$ cat config.mk
export PLATFORM = ihp-sg13g2
export DESIGN_NAME = cfg_loader_pea_flat
export DESIGN_NICKNAME = d
export VERILOG_FILES = /design/src/rtl/cfg_loader_pea_pkg.sv /design/src/rtl/cfg_loader_pea_if.sv /design/src/rtl/cfg_loader_pea_packer.sv /design/src/rtl/cfg_loader_pea.sv /design/src/flat_wrapper.sv
export SDC_FILE = /design/constraint.sdc
export NUM_CORES = 1
export LEC_CHECK = 0
export BUFFER_PORTS_ARGS = -buffer_cell sg13g2_buf_2
export CAP_MARGIN = 5
export CORE_ASPECT_RATIO = 1.2
export CORE_UTILIZATION = 53
export DETAILED_ROUTE_END_ITERATION = 8
export GPL_TIMING_DRIVEN = 0
export PLACE_DENSITY = 0.81
export SLEW_MARGIN = 20
export SYNTH_ARGS = -nofsm -noshare
export SYNTH_HDL_FRONTEND = slang
export SYNTH_SLANG_ARGS = --single-unit
$ cat constraint.sdc
create_clock -name clk_i -period 1.8 [get_ports clk_i]
set_clock_uncertainty 0.1 [all_clocks]
set_input_delay 0 -clock clk_i [delete_from_list [all_inputs] [get_ports clk_i]]
set_output_delay 0 -clock clk_i [all_outputs]
set_load 0.02 [all_outputs]
$ cat src/rtl/cfg_loader_pea_pkg.sv
// rtl/cfg_loader_pea_pkg.sv - PEA geometry, configuration stream constants and loader state type
package cfg_loader_pea_pkg;

  localparam int N             = 2;
  localparam int M             = 2;
  localparam int KMEM_SIZE     = 2;
  localparam int N_CFG_BITS_PE = 40;

  localparam int CFG_WORD_W        = 32;
  localparam int CFG_WPE           = (N_CFG_BITS_PE + CFG_WORD_W - 1) / CFG_WORD_W;
  localparam int N_CFG_WORDS_TOTAL = N * KMEM_SIZE * M * CFG_WPE;

  // Counter width for a 0..n-1 range; single-value ranges still get one bit.
  function automatic int cnt_w(input int n);
    return (n > 1) ? $clog2(n) : 1;
  endfunction

  localparam int W_W = cnt_w(CFG_WPE);
  localparam int J_W = cnt_w(M);
  localparam int T_W = cnt_w(KMEM_SIZE);
  localparam int I_W = cnt_w(N);

  typedef enum logic [1:0] {
    IDLE = 2'd0,
    LOAD = 2'd1,
    DONE = 2'd2
  } cfg_load_state_t;

endpackage

$ cat src/rtl/cfg_loader_pea_if.sv
// rtl/cfg_loader_pea_if.sv - configuration word stream between system port and loader
interface cfg_loader_pea_if;
  import cfg_loader_pea_pkg::*;

  logic                  cfg_valid;
  logic [CFG_WORD_W-1:0] cfg_data;
  logic                  cfg_ready;

  modport master (output cfg_valid, output cfg_data, input cfg_ready);
  modport slave  (input cfg_valid, input cfg_data, output cfg_ready);

endinterface

$ cat src/rtl/cfg_loader_pea_packer.sv
// rtl/cfg_loader_pea_packer.sv - gathers CFG_WPE little-endian stream words into one PE entry
module cfg_word_packer
  import cfg_loader_pea_pkg::*;
(
  input  logic                     clk,
  input  logic                     rst_n,
  input  logic                     clr,
  input  logic                     accept,
  input  logic [CFG_WORD_W-1:0]    data,
  output logic [N_CFG_BITS_PE-1:0] entry,
  output logic                     entry_valid
);

  logic [W_W-1:0] w_q;
  logic           last_word;

  assign last_word   = (w_q == W_W'(CFG_WPE - 1));
  assign entry_valid = accept && last_word;

  always_ff @(posedge clk or negedge rst_n) begin
    if (!rst_n) begin
      w_q <= '0;
    end else if (clr) begin
      w_q <= '0;
    end else if (accept) begin
      w_q <= last_word ? '0 : w_q + 1'b1;
    end
  end

  generate
    if (CFG_WPE > 1) begin : g_hold
      logic [(CFG_WPE-1)*CFG_WORD_W-1:0] hold_q;

      always_ff @(posedge clk or negedge rst_n) begin
        if (!rst_n) begin
          hold_q <= '0;
        end else if (clr) begin
          hold_q <= '0;
        end else if (accept && !last_word) begin
          hold_q[w_q*CFG_WORD_W +: CFG_WORD_W] <= data;
        end
      end

      // Current word is the most significant; pad bits of the last word fall off here.
      assign entry = N_CFG_BITS_PE'({data, hold_q});
    end else begin : g_single
      assign entry = N_CFG_BITS_PE'(data);
    end
  endgenerate

endmodule

$ cat src/rtl/cfg_loader_pea.sv
// rtl/cfg_loader_pea.sv - loads the per-PE, per-slot configuration storage from the word stream
module cfg_loader_pea
  import cfg_loader_pea_pkg::*;
(
  input  logic                     clk_i,
  input  logic                     rst_n_i,
  input  logic                     start_i,
  cfg_loader_pea_if.slave          cfg,
  output logic                     busy_o,
  output logic                     done_o,
  output logic                     cfg_loaded_o,
  output logic [N_CFG_BITS_PE-1:0] reg_cfg_pea_o [N][M][KMEM_SIZE]
);

  cfg_load_state_t state_q, state_d;

  logic                     accept;
  logic                     start_acc;
  logic                     entry_valid;
  logic                     final_hs;
  logic [N_CFG_BITS_PE-1:0] entry;
  logic [J_W-1:0]           j_q;
  logic [T_W-1:0]           t_q;
  logic [I_W-1:0]           i_q;
  logic                     last_j, last_t, last_i;
  logic                     loaded_q;

  assign cfg.cfg_ready = (state_q == LOAD);
  assign accept        = cfg.cfg_valid && cfg.cfg_ready;
  assign start_acc     = start_i && (state_q == IDLE);
  assign busy_o        = (state_q != IDLE);
  assign done_o        = (state_q == DONE);
  assign cfg_loaded_o  = loaded_q;

  assign last_j   = (j_q == J_W'(M - 1));
  assign last_t   = (t_q == T_W'(KMEM_SIZE - 1));
  assign last_i   = (i_q == I_W'(N - 1));
  assign final_hs = entry_valid && last_j && last_t && last_i;

  cfg_word_packer u_packer (
    .clk         (clk_i),
    .rst_n       (rst_n_i),
    .clr         (start_acc),
    .accept      (accept),
    .data        (cfg.cfg_data),
    .entry       (entry),
    .entry_valid (entry_valid)
  );

  always_ff @(posedge clk_i or negedge rst_n_i) begin
    if (!rst_n_i) begin
      state_q <= IDLE;
    end else begin
      state_q <= state_d;
    end
  end

  always_comb begin
    state_d = state_q;
    case (state_q)
      IDLE:    if (start_i) state_d = LOAD;
      LOAD:    if (final_hs) state_d = DONE;
      DONE:    state_d = IDLE;
      default: state_d = IDLE;
    endcase
  end

  // Column is innermost, then slot, then row, matching the stream order.
  always_ff @(posedge clk_i or negedge rst_n_i) begin
    if (!rst_n_i) begin
      j_q <= '0;
      t_q <= '0;
      i_q <= '0;
    end else if (start_acc) begin
      j_q <= '0;
      t_q <= '0;
      i_q <= '0;
    end else if (entry_valid) begin
      j_q <= last_j ? '0 : j_q + 1'b1;
      if (last_j) begin
        t_q <= last_t ? '0 : t_q + 1'b1;
        if (last_t) begin
          i_q <= last_i ? '0 : i_q + 1'b1;
        end
      end
    end
  end

  always_ff @(posedge clk_i or negedge rst_n_i) begin
    if (!rst_n_i) begin
      loaded_q <= 1'b0;
    end else if (start_acc) begin
      loaded_q <= 1'b0;
    end else if (final_hs) begin
      loaded_q <= 1'b1;
    end
  end

  // A new load does not clear storage; entries are overwritten one by one.
  always_ff @(posedge clk_i or negedge rst_n_i) begin
    if (!rst_n_i) begin
      for (int a = 0; a < N; a++)
        for (int b = 0; b < M; b++)
          for (int c = 0; c < KMEM_SIZE; c++)
            reg_cfg_pea_o[a][b][c] <= '0;
    end else if (entry_valid) begin
      reg_cfg_pea_o[i_q][j_q][t_q] <= entry;
    end
  end

endmodule

$ cat src/flat_wrapper.sv
// flat-port wrapper written by rule: the top's interface ports become plain ports
module cfg_loader_pea_flat import cfg_loader_pea_pkg::*;
  (clk_i, rst_n_i, start_i, busy_o, done_o, cfg_loaded_o, reg_cfg_pea_o, cfg_cfg_valid, cfg_cfg_data, cfg_cfg_ready);
  cfg_loader_pea_if cfg_i ();
  input  logic clk_i;
  input  logic rst_n_i;
  input  logic start_i;
  output logic busy_o;
  output logic done_o;
  output logic cfg_loaded_o;
  output logic [N_CFG_BITS_PE-1:0] reg_cfg_pea_o[N][M][KMEM_SIZE];
  input wire logic [$bits(cfg_i.cfg_valid)-1:0] cfg_cfg_valid;
  input wire logic [$bits(cfg_i.cfg_data)-1:0] cfg_cfg_data;
  output wire logic [$bits(cfg_i.cfg_ready)-1:0] cfg_cfg_ready;
  assign cfg_i.cfg_valid = cfg_cfg_valid;
  assign cfg_i.cfg_data = cfg_cfg_data;
  assign cfg_cfg_ready = cfg_i.cfg_ready;
  cfg_loader_pea u_core (.clk_i(clk_i), .rst_n_i(rst_n_i), .start_i(start_i), .cfg(cfg_i), .busy_o(busy_o), .done_o(done_o), .cfg_loaded_o(cfg_loaded_o), .reg_cfg_pea_o(reg_cfg_pea_o));
endmodule
### Word level (Yosys, flattened, before mapping)

Cells that the tools add are included.

* output and inout port bits: 324
* word-level logic and storage cells: 87
* flip-flop bits (word level): 359
* bits of input ports: 36

* equality and inequality tests: 4
* reduce and logical (&&, ||, !) cells: 22
* shifts and indexed selects: 2
* $add $sub $neg: 5
* multiplexer cells: 30
* bitwise logic cells: 3
* order comparisons: 6

Operator list (count)
* 320-bit bitwise mux: 1
* 160-bit demux with 1-bit select: 1
* 160-bit two-way mux: 1
* 80-bit demux with 1-bit select: 1
* 80-bit two-way mux: 1
* 32-bit two-way mux: 2
* 40-bit demux with 1-bit select: 1
* 40-bit two-way mux: 1
* 6-bit negation with 34-bit output: 1
* 32-bit by 34-bit variable shift with 32-bit output (first input constant): 1
* 32-bit by 34-bit variable part select with 32-bit output: 1
* 32-bit bitwise mux: 1
* 1-bit two-way mux: 17
* 2-bit nonzero test: 7
* 1-bit logical AND: 10
* 2-bit greater-or-equal comparator (second input constant): 3
* 2-bit by 1-bit < comparator with 1-bit output (second input constant): 3
* 1-bit NOT with 2-bit output: 3
* 1-bit adder (second input constant): 4
* 2-bit two-way mux: 2
* 2-bit != test (second input constant): 2
* 2-bit case mux with 2 select lines: 1
* 2-bit AND reduction: 2
* 3-bit AND reduction: 1
* other kinds (4): 4

### Depth between registers and ports, before layout

Gate-level depths: netlist (run 1).

* depth in word-level cells: 10
* gate-level depth with buffers: 8
* gate-level depth less buffers: 4

### Modules after synthesis

Synthesis (run 1) repeated with hierarchy kept, for this count alone.

* cell total of the unflattened synthesis: 909
* area total of the unflattened synthesis: 26272.5 um^2

Modules (own cells, without submodules)
* cfg_loader_pea: sequential area each 15970.3 um^2, instances 1, area each 23153.6 um^2, cells each 757
* cfg_word_packer: sequential area each 1616.6 um^2, instances 1, area each 3119.0 um^2, cells each 152

### Worst setup path after synthesis (run 1)

Ideal clock, no wire load.

* path type: reg2reg
* start point: register u_core.state_q[1]
* end point: register, netlist name u_core.reg_cfg_pea_o[280]
* setup time: 0.122 ns
* clock period less this slack: 1.317 ns
* stages on the path, launching flop included: 7
* data arrival time: 1.095 ns
* path buffers: 3
* slack: 0.483 ns
* required time: 1.578 ns
* path through: dfrbpq_1 > buf_16 > nand2b_2 > buf_8 > nor4_2 > buf_8 > mux2_1

* cells in the longest elaborated chain, start to end: 3

RTL lines
* start: declaration: line cfg_loader_pea.sv:15 `cfg_load_state_t state_q, state_d;`
* start signal: assignment: line cfg_loader_pea.sv:54 `state_q <= state_d;`
* 2-bit by 1-bit equality test with 1-bit output: line cfg_loader_pea.sv:28 `assign cfg.cfg_ready = (state_q == LOAD);`
* 1-bit logical AND: line cfg_loader_pea.sv:29 `assign accept = cfg.cfg_valid && cfg.cfg_ready;`
* 1-bit logical AND: line cfg_loader_pea_packer.sv:18 `assign entry_valid = accept && last_word;`

Every way passes these cells.
A chain may end at the register's enable or synchronous reset.

### Final worst setup path (run 1)

* start point: register u_core.state_q[1]
* end point: register, netlist name u_core.reg_cfg_pea_o[238]

* cells in the longest elaborated chain, start to end: 3

RTL lines (line)
* 2-bit by 1-bit equality test with 1-bit output: cfg_loader_pea.sv:28
* 1-bit logical AND: cfg_loader_pea.sv:29
* 1-bit logical AND: cfg_loader_pea_packer.sv:18

Every way passes these cells.

==> results of run 1 <==
-- path summary, 6_finish.rpt --
| check | startpoint | end | slack (ns) | cells past startpoint |
|---|---|---|---|---|
| setup / recovery | u_core.state_q[1]$_DFFE_PN0P_ | u_core.reg_cfg_pea_o[238]$_DFFE_PN0P_ | 0.06 | 10 |
| hold / removal | start_i | u_core.cfg_loaded_o$_DFFE_PN0P_ | 0.12 | 3 |
| setup reg to reg | u_core.state_q[1]$_DFFE_PN0P_ | u_core.reg_cfg_pea_o[238]$_DFFE_PN0P_ | 0.06 | 10 |
| hold reg to reg | u_core.cfg_loaded_o$_DFFE_PN0P_ | u_core.cfg_loaded_o$_DFFE_PN0P_ | 0.19 | 2 |
| max in group asynchronous | rst_n_i | u_core.reg_cfg_pea_o[47]$_DFFE_PN0P_ | 0.58 | 7 |
| min in group asynchronous | rst_n_i | u_core.u_packer.g_hold.hold_q[21]$_DFFE_PN0P_ | 0.15 | 3 |
-- cells by family (layout without fill, tap and decap cells) --
family / after synthesis / in the layout / share of synthesized area [%]
flops: 359 / 359 / 68.8
mux: 321 / 321 / 22.8
simple gates: 60 / 60 / 2.83
compound gates: 41 / 41 / 1.92
buf+inv: 101 / 701 / 3.66
-- synthesized netlist by cell type, drive strengths merged --
cell type / count / area, um^2
nand4: 1 / 10.9
or3: 1 / 12.7
and3: 32 / 406
nor2: 3 / 21.8
nand3b: 2 / 25.4
nand2: 2 / 14.5
nand2b: 3 / 32.7
a21o: 32 / 406
a22oi: 2 / 21.7
inv: 7 / 39.9
a21oi: 1 / 9.07
dfrbpq: 359 / 17600
nor2b: 2 / 18.1
nor4: 1 / 21.8
or4: 2 / 29.0
mux2: 321 / 5820
nor3: 6 / 83.5
nand3: 4 / 36.3
o21ai: 6 / 54.4
or2: 1 / 9.07
buf: 94 / 896
-- cell usage in the layout (no fill, tap or decap) --
| master | count |
|---|---|
| buf_2 | 408 |
| buf_4 | 16 |
| nor2_1 | 3 |
| inv_4 | 1 |
| or3_1 | 1 |
| buf_8 | 18 |
| buf_16 | 49 |
| o21ai_1 | 6 |
| nand3_1 | 4 |
| nor4_2 | 1 |
| nand2b_1 | 2 |
| nand2b_2 | 1 |
| nand3b_1 | 2 |
| dfrbpq_1 | 359 |
| inv_1 | 7 |
| nor2b_1 | 2 |
| nand4_1 | 1 |
| buf_1 | 168 |
| dlygate4sd3_1 | 34 |
| or4_1 | 2 |
| mux2_1 | 321 |
| a22oi_1 | 2 |
| a21oi_1 | 1 |
| nor3_1 | 2 |
| nand2_1 | 2 |
| a21o_1 | 32 |
| nor3_2 | 4 |
| or2_1 | 1 |
| and3_1 | 32 |
-- power by group through the flow --
stage | registers [mW] | clock network, mW | logic (mW)
2_1_floorplan | 18.1 | 0 | 2.98
3_5_place_dp | 16.7 | 0 | 8.36
4_1_cts | 16.7 | 6.49 | 8.44
3_3_place_gp | 16.8 | 0 | 7.83
5_1_grt | 17.0 | 6.78 | 8.99
6_report | 16.7 | 6.48 | 8.44
-- layer usage --
metal	track usage [%]	vias to the layer above	share of wire, %
Metal5	0	-	0.0017
Metal4	0.112	2	2.4
Metal3	17.9	156	43
Metal2	30.1	4571	55
Metal1	-	4578	-
-- through the flow --
step / setup TNS (ns) / total power [mW] / area, um^2
after floorplan: 0 / 21.1 / 25600
after global placement: -910.20 / 24.6 / 28700
after detailed placement: -53.70 / 25.1 / 29800
after CTS: 0 / 31.6 / 32900
after global routing: -0.0715 / 32.7 / 33000
final: 0 / 31.6 / 33000
-- timing repair --
action	CTS	global route
pin swaps	5	1
setup endpoints to repair	255	159
hold buffers	34	0
hold endpoints to repair	60	0
setup buffers	9	2
gates resized for setup	29	22
-- worst max-delay path, stage by stage (launching register included) --
cell and delay, ns:
dfrbpq_1 0.22, buf_16 0.09, buf_1 0.14, nand2b_2 0.14, buf_8 0.07, buf_2 0.14, or4_1 0.14, buf_4 0.10
buf_2 0.12, buf_4 0.18, mux2_1 0.18
-- flip-flops by register name (all words and copies together) (netlist names) --
signal                         count
u_core.reg_cfg_pea_o             320
u_core.j_q                         1
u_core.u_packer.last_word          1
u_core.last_t                      1
u_core.cfg_loaded_o                1
u_core.u_packer.g_hold.hold_q     32
u_core.i_q                         1
u_core.state_q                     2
-- layout make-up --
class                   instances  area, um^2  area share, %
multi-input cells             422        7040           21.3
repair buffers                543        5070           15.4
flip-flops and latches        359       17600           53.2
clock buffers                  57        2390           7.23
plain buffers                  93         891           2.70
inverters                       7        43.5          0.132
clock inverters                 1        5.44         0.0165
==> results.md, run 1 <==
- Distinct cell type count after synthesis: 27
- Total grt overflow: 0
- Period minus WS final: 1.74 ns
- Yosys Warn Count: 1
- Largest net degree at the start of global routing: 9
- Fin crit share: 96.6%
- CP Capture Type: flip-flop
- Mapped Area: 25600 um^2
- Final non-filler cell total: 1482
- Port-buffer cells: 351
- Tap cell count: 0
- Int Power: 23.6 mW
- Share of power burned in registers: 52.8%
- First-pass GRT wire length: 86200 um
- Placed cell count: 1380
- Routed Antenna Nets: 0
- Nature of the critical path startpoint: flip-flop
- Num Clock Sinks: 359
- Initial core utilization: 53.6%
- Type of the tightest min-delay check: input port to flip-flop
- Final Max Slew Viols: 0
- Core occupancy in the finished layout: 69.3%
- Slew margin rel.: 87.7%
- Router iterations before antenna repair: 4
- Mapped Cells: 882
- NetSw: 7.98 mW
- Initial antenna violation count: 0
- Via count: 9307
- WL final: 59500 um
- Clock Power Share: 20.5%
- # nets final: 1516
- Leak Pwr: 1220 nW
- Largest buffer count on any clock path: 3
- Drt drc: 0
- Fin. Hold Viols: 0
- Die height: 276 um
- WL per Instance: 40.2 um
- Maxcap violations: 0
- Pins over their fanout limit: 0
- Peak VDD IR: 10.5 mV
- Fraction of layout cells with a size suffix above 1: 33.6%
- Sw Share: 25.2%
- Synth Area per Inst: 29.0 um^2
- Wl on Metal2: 32600 um
- Part of the power in combinational logic: 26.7%
- FP Rows: 63
- CP required: 1.90 ns
- Die ar.: 64900 um^2
- HPWL after DPL: 44800 um
- Seq/Total Area, Yosys: 68.8%
- Highest clock rate: 0.575 GHz
- Clock buffer count from CTS: 54
- CP max FO: 8
- Clk pin slew, worst setup/hold paths: 0.03 ns
- Metal4 Routed Length: 1420 um
- Metal3 WL post-DR: 25600 um
- Drt initial violations: 487
- Crit Path Category: flip-flop to flip-flop
- Ports: 360
- # fillers: 1916
- Flops & latches, synth: 359
- Worst-Skew Late Latency: 0.32 ns
- Final WS setup: 0.0616 ns
- Slew @ Worst Pin: 0.308 ns
- Number of global-route vias before repair: 10100
- TritonCTS clock tree: built
- Worst hold slack: 0.116 ns
- Final setup vio count: 0
- RSZ-0062 raised after global routing: yes
- Status: finished clean
- Diode count: 0
- Area added between synthesis and finish: 29.2%
- Gpl congestion: 0.573
- CORE AREA: 47700 um^2
- H-Tree Depth: 3
- Synth Net Count: 918
- Worst slack at placement: -0.456 ns
- Tot GR Track Use: 11.8%
- Arrival time at the worst endpoint: 1.84 ns
- Cell Pwr Density: 957 nW/um^2
- Vias/cell: 6.28
- CTS root buffer: buf_8
- Die W: 235 um
Power figures use the tool's default switching activity.
==> inputs of run 2 (changes only) <==
ABC_AREA = 1   (was default)
CORE_UTILIZATION = 55   (was 53)
PLACE_DENSITY = 0.86   (was 0.81)
==> results.md, run 2 <==
- Status: finished clean
- Synth top area cells: dfrbpq_1, nand2_2, nand3_1, nand2_1, buf_8
- Ports: 360 (unchanged)
- Worst path max stage delay: 0.19 ns (-0.03 ns)
- Router iterations before antenna repair: 4 (unchanged)
- Die ar.: 72600 um^2 (+12%)
- Fin crit share: 94.5% (-2.0 points)
- Core occupancy in the finished layout: 70.3% (+0.97 points)
- Maxcap violations: 0 (unchanged)
- Mapped Cells: 1617 (+83%)
- Yosys Warn Count: 1 (unchanged)
- Pins over their fanout limit: 0 (unchanged)
- Tot GR Track Use: 14.6% (+2.9 points)
- Commonest non-fill, non-tap cell in the layout: nand2_2
- Cells on worst reg2reg path: 10 (unchanged)
- Slew margin rel.: 87.1% (-0.57 points)
- Vias/cell: 6.28 (about the same)
- Crit Path Category: flip-flop to flip-flop
- Max reg flops: 320 (unchanged)
- CP max FO: 8 (unchanged)
- CP Capture Type: flip-flop
- Highest clock rate: 0.588 GHz (+2.1%)
- # fillers: 2356 (+23%)
- Final non-filler cell total: 2279 (+54%)
- Distinct cell type count after synthesis: 19 (-30%)
- Number of global-route vias before repair: 14100 (+39%)
- Die height: 292 um (+5.8%)
- Clk pin slew, worst setup/hold paths: 0.03 ns (about the same)
- Final WS setup: 0.0982 ns (+0.0366 ns)
- Top-count cell post-synth: nand2_2
- Largest reg by FF count: u_core.reg_cfg_pea_o
- Synth Area per Inst: 18.7 um^2 (-36%)
- Initial core utilization: 55.8% (+2.2 points)
- Largest buffer count on any clock path: 3 (unchanged)
- Placed cell count: 2177 (+58%)
- Mapped Area: 30200 um^2 (+18%)
- Post-synth top area share: 58.2% (-11 points)
- Tap cell count: 0 (unchanged)
- Final Max Slew Viols: 0 (unchanged)
- WL final: 82400 um (+38%)
- Drt drc: 0 (unchanged)
- H-Tree Depth: 3 (unchanged)
- Gpl congestion: 0.546 (-4.7%)
- Seq/Total Area, Yosys: 58.2% (-11 points)
- FP Rows: 67 (+6.3%)
- Drt initial violations: 1320 (+170%)
- Diode count: 0 (unchanged)
- Initial antenna violation count: 0 (unchanged)
- Largest net degree at the start of global routing: 9 (unchanged)
- Nature of the critical path startpoint: flip-flop
- Area added between synthesis and finish: 25.9%
- Port-buffer cells: 351 (unchanged)
- # nets final: 2313 (+53%)
- Final setup vio count: 0 (unchanged)
- Arrival time at the worst endpoint: 1.81 ns (-0.03 ns)
- CORE AREA: 54100 um^2 (+13%)
- Fin. Hold Viols: 0 (unchanged)
- First-pass GRT wire length: 119000 um (+38%)
- CP Cell Sequence: buf_4, inv_2, nor3_2, buf_8, buf_16, buf_4, buf_8, buf_1, nand3_1, nand2_2
- Flops & latches, synth: 359 (unchanged)
- Type of the tightest min-delay check: input port to asynchronous set/reset pin
- Period minus WS final: 1.70 ns (-0.0366 ns)
- Post-synth top flop: dfrbpq_1
- Worst hold slack: 0.136 ns (+0.0193 ns)
- Peak VDD IR: 17.3 mV (+64%)
- WL per Instance: 36.2 um (-10%)
- Fraction of layout cells with a size suffix above 1: 44.4% (+11 points)
- Yosys top cell by area: dfrbpq_1
- Post-synth top cells: nand2_2, dfrbpq_1, nand3_1, nand2_1, buf_1
- Routed Antenna Nets: 0 (unchanged)
- CP required: 1.90 ns (about the same)
- Slowest cell on crit path: buf_4
- Largest registers: u_core.reg_cfg_pea_o x320, u_core.u_packer.g_hold.hold_q x32, u_core.state_q x2
- TritonCTS clock tree: built
- Synth Net Count: 1653 (+80%)
- Slew @ Worst Pin: 0.322 ns (+0.0142 ns)
- Leak Pwr: 1350 nW (+10%)
- Die W: 249 um (+5.7%)
- Via count: 14300 (+54%)
- Cell Pwr Density: 901 nW/um^2 (-5.9%)
- CTS root buffer: buf_8
- RSZ-0062 raised after global routing: no
- Overall Power: 34.2 mW (+8.3%)
- Clock buffer count from CTS: 54 (unchanged)
- Most frequent cells in the layout: nand2_2, buf_2, dfrbpq_1, nand3_1, buf_1
- HPWL after DPL: 62700 um (+40%)
- Total grt overflow: 0 (unchanged)
- Worst-Skew Late Latency: 0.32 ns (about the same)
- Num Clock Sinks: 359 (unchanged)
- Worst slack at placement: -0.294 ns (+0.162 ns)
## run 2: cell count changes after synthesis, moves of 35 or more
cell / before / now
nand3_1: 4 / 324
nand2_1: 2 / 193
inv_1: 6 / 41
buf_8: 7 / 55
mux2_1: 321 / 0
nand2_2: 0 / 496
## run 2: routing by layer
layer   global-route usage [%]  wire (um)  vias to the layer above  share of wire (%)
Metal1                       -          -                     6776                  -
Metal2                    37.7      42800                     6873                 52
Metal3                    21.6      34300                      633                 42
Metal4                   0.998       5190                       19                6.3
Metal5                       0        116                        -               0.14
## run 2: path summary, 6_finish.rpt
kind | start | endpoint | slack [ns]
worst max-delay path | u_core.i_q$_DFFE_PN0P_ | u_core.reg_cfg_pea_o[114]$_DFFE_PN0P_ | 0.1
worst min-delay path | rst_n_i | u_core.u_packer.g_hold.hold_q[9]$_DFFE_PN0P_ | 0.14
worst max register to register | u_core.i_q$_DFFE_PN0P_ | u_core.reg_cfg_pea_o[114]$_DFFE_PN0P_ | 0.1
worst min register to register | u_core.reg_cfg_pea_o[263]$_DFFE_PN0P_ | u_core.reg_cfg_pea_o[263]$_DFFE_PN0P_ | 0.19
max in group asynchronous | rst_n_i | u_core.reg_cfg_pea_o[241]$_DFFE_PN0P_ | 0.63
min in group clk_i | cfg_cfg_data[30] | u_core.u_packer.g_hold.hold_q[30]$_DFFE_PN0P_ | 0.14
## run 2: timing repair
action,CTS,global route
endpoints found under the setup margin,166,135
resized for setup,5,7
hold buffers,34,0
pin swaps,3,2
endpoints found under the hold margin,36,0
setup buffers,6,4
## run 2: power by group
group          internal [mW]  switching, mW  total [mW]
sequential              15.5           1.44        16.9
combinational           3.96           6.80        10.8
clock                   4.22           2.35        6.57
total                   23.7           10.6        34.2
## run 2: cells by family (layout without fill, tap and decap cells)
| logic type | Yosys count | count (layout) | synth area share [%] |
|---|---|---|---|
| simple gates | 1025 | 1025 | 32.7 |
| flops | 359 | 359 | 58.2 |
| buf+inv | 198 | 860 | 8.03 |
| compound gates | 35 | 35 | 1.05 |
## run 2: worst max-delay path, delay by kind of cell (launching register included)
family        cells  cell delay (ns)
simple gates      3             0.35
flops             1             0.17
buf+inv           7             0.95
## run 2: area by class of cell
| cell class | count | area [um^2] | share of cell area [%] |
|---|---|---|---|
| plain buffers | 154 | 2180 | 5.72 |
| multi-input cells | 1060 | 10200 | 26.8 |
| flip-flops and latches | 359 | 17600 | 46.3 |
| clock buffers | 57 | 2390 | 6.29 |
| repair buffers | 604 | 5420 | 14.3 |
| clock inverters | 1 | 5.44 | 0.0143 |
| inverters | 44 | 249 | 0.654 |
## run 2: metrics by stage
step                setup TNS [ns]  instance area [um^2]
floorplan                        0                 30200
global placement           -940.48                 33400
finish                           0                 38000
detailed placement          -27.29                 34900
CTS                              0                 37900
global route                     0                 38000
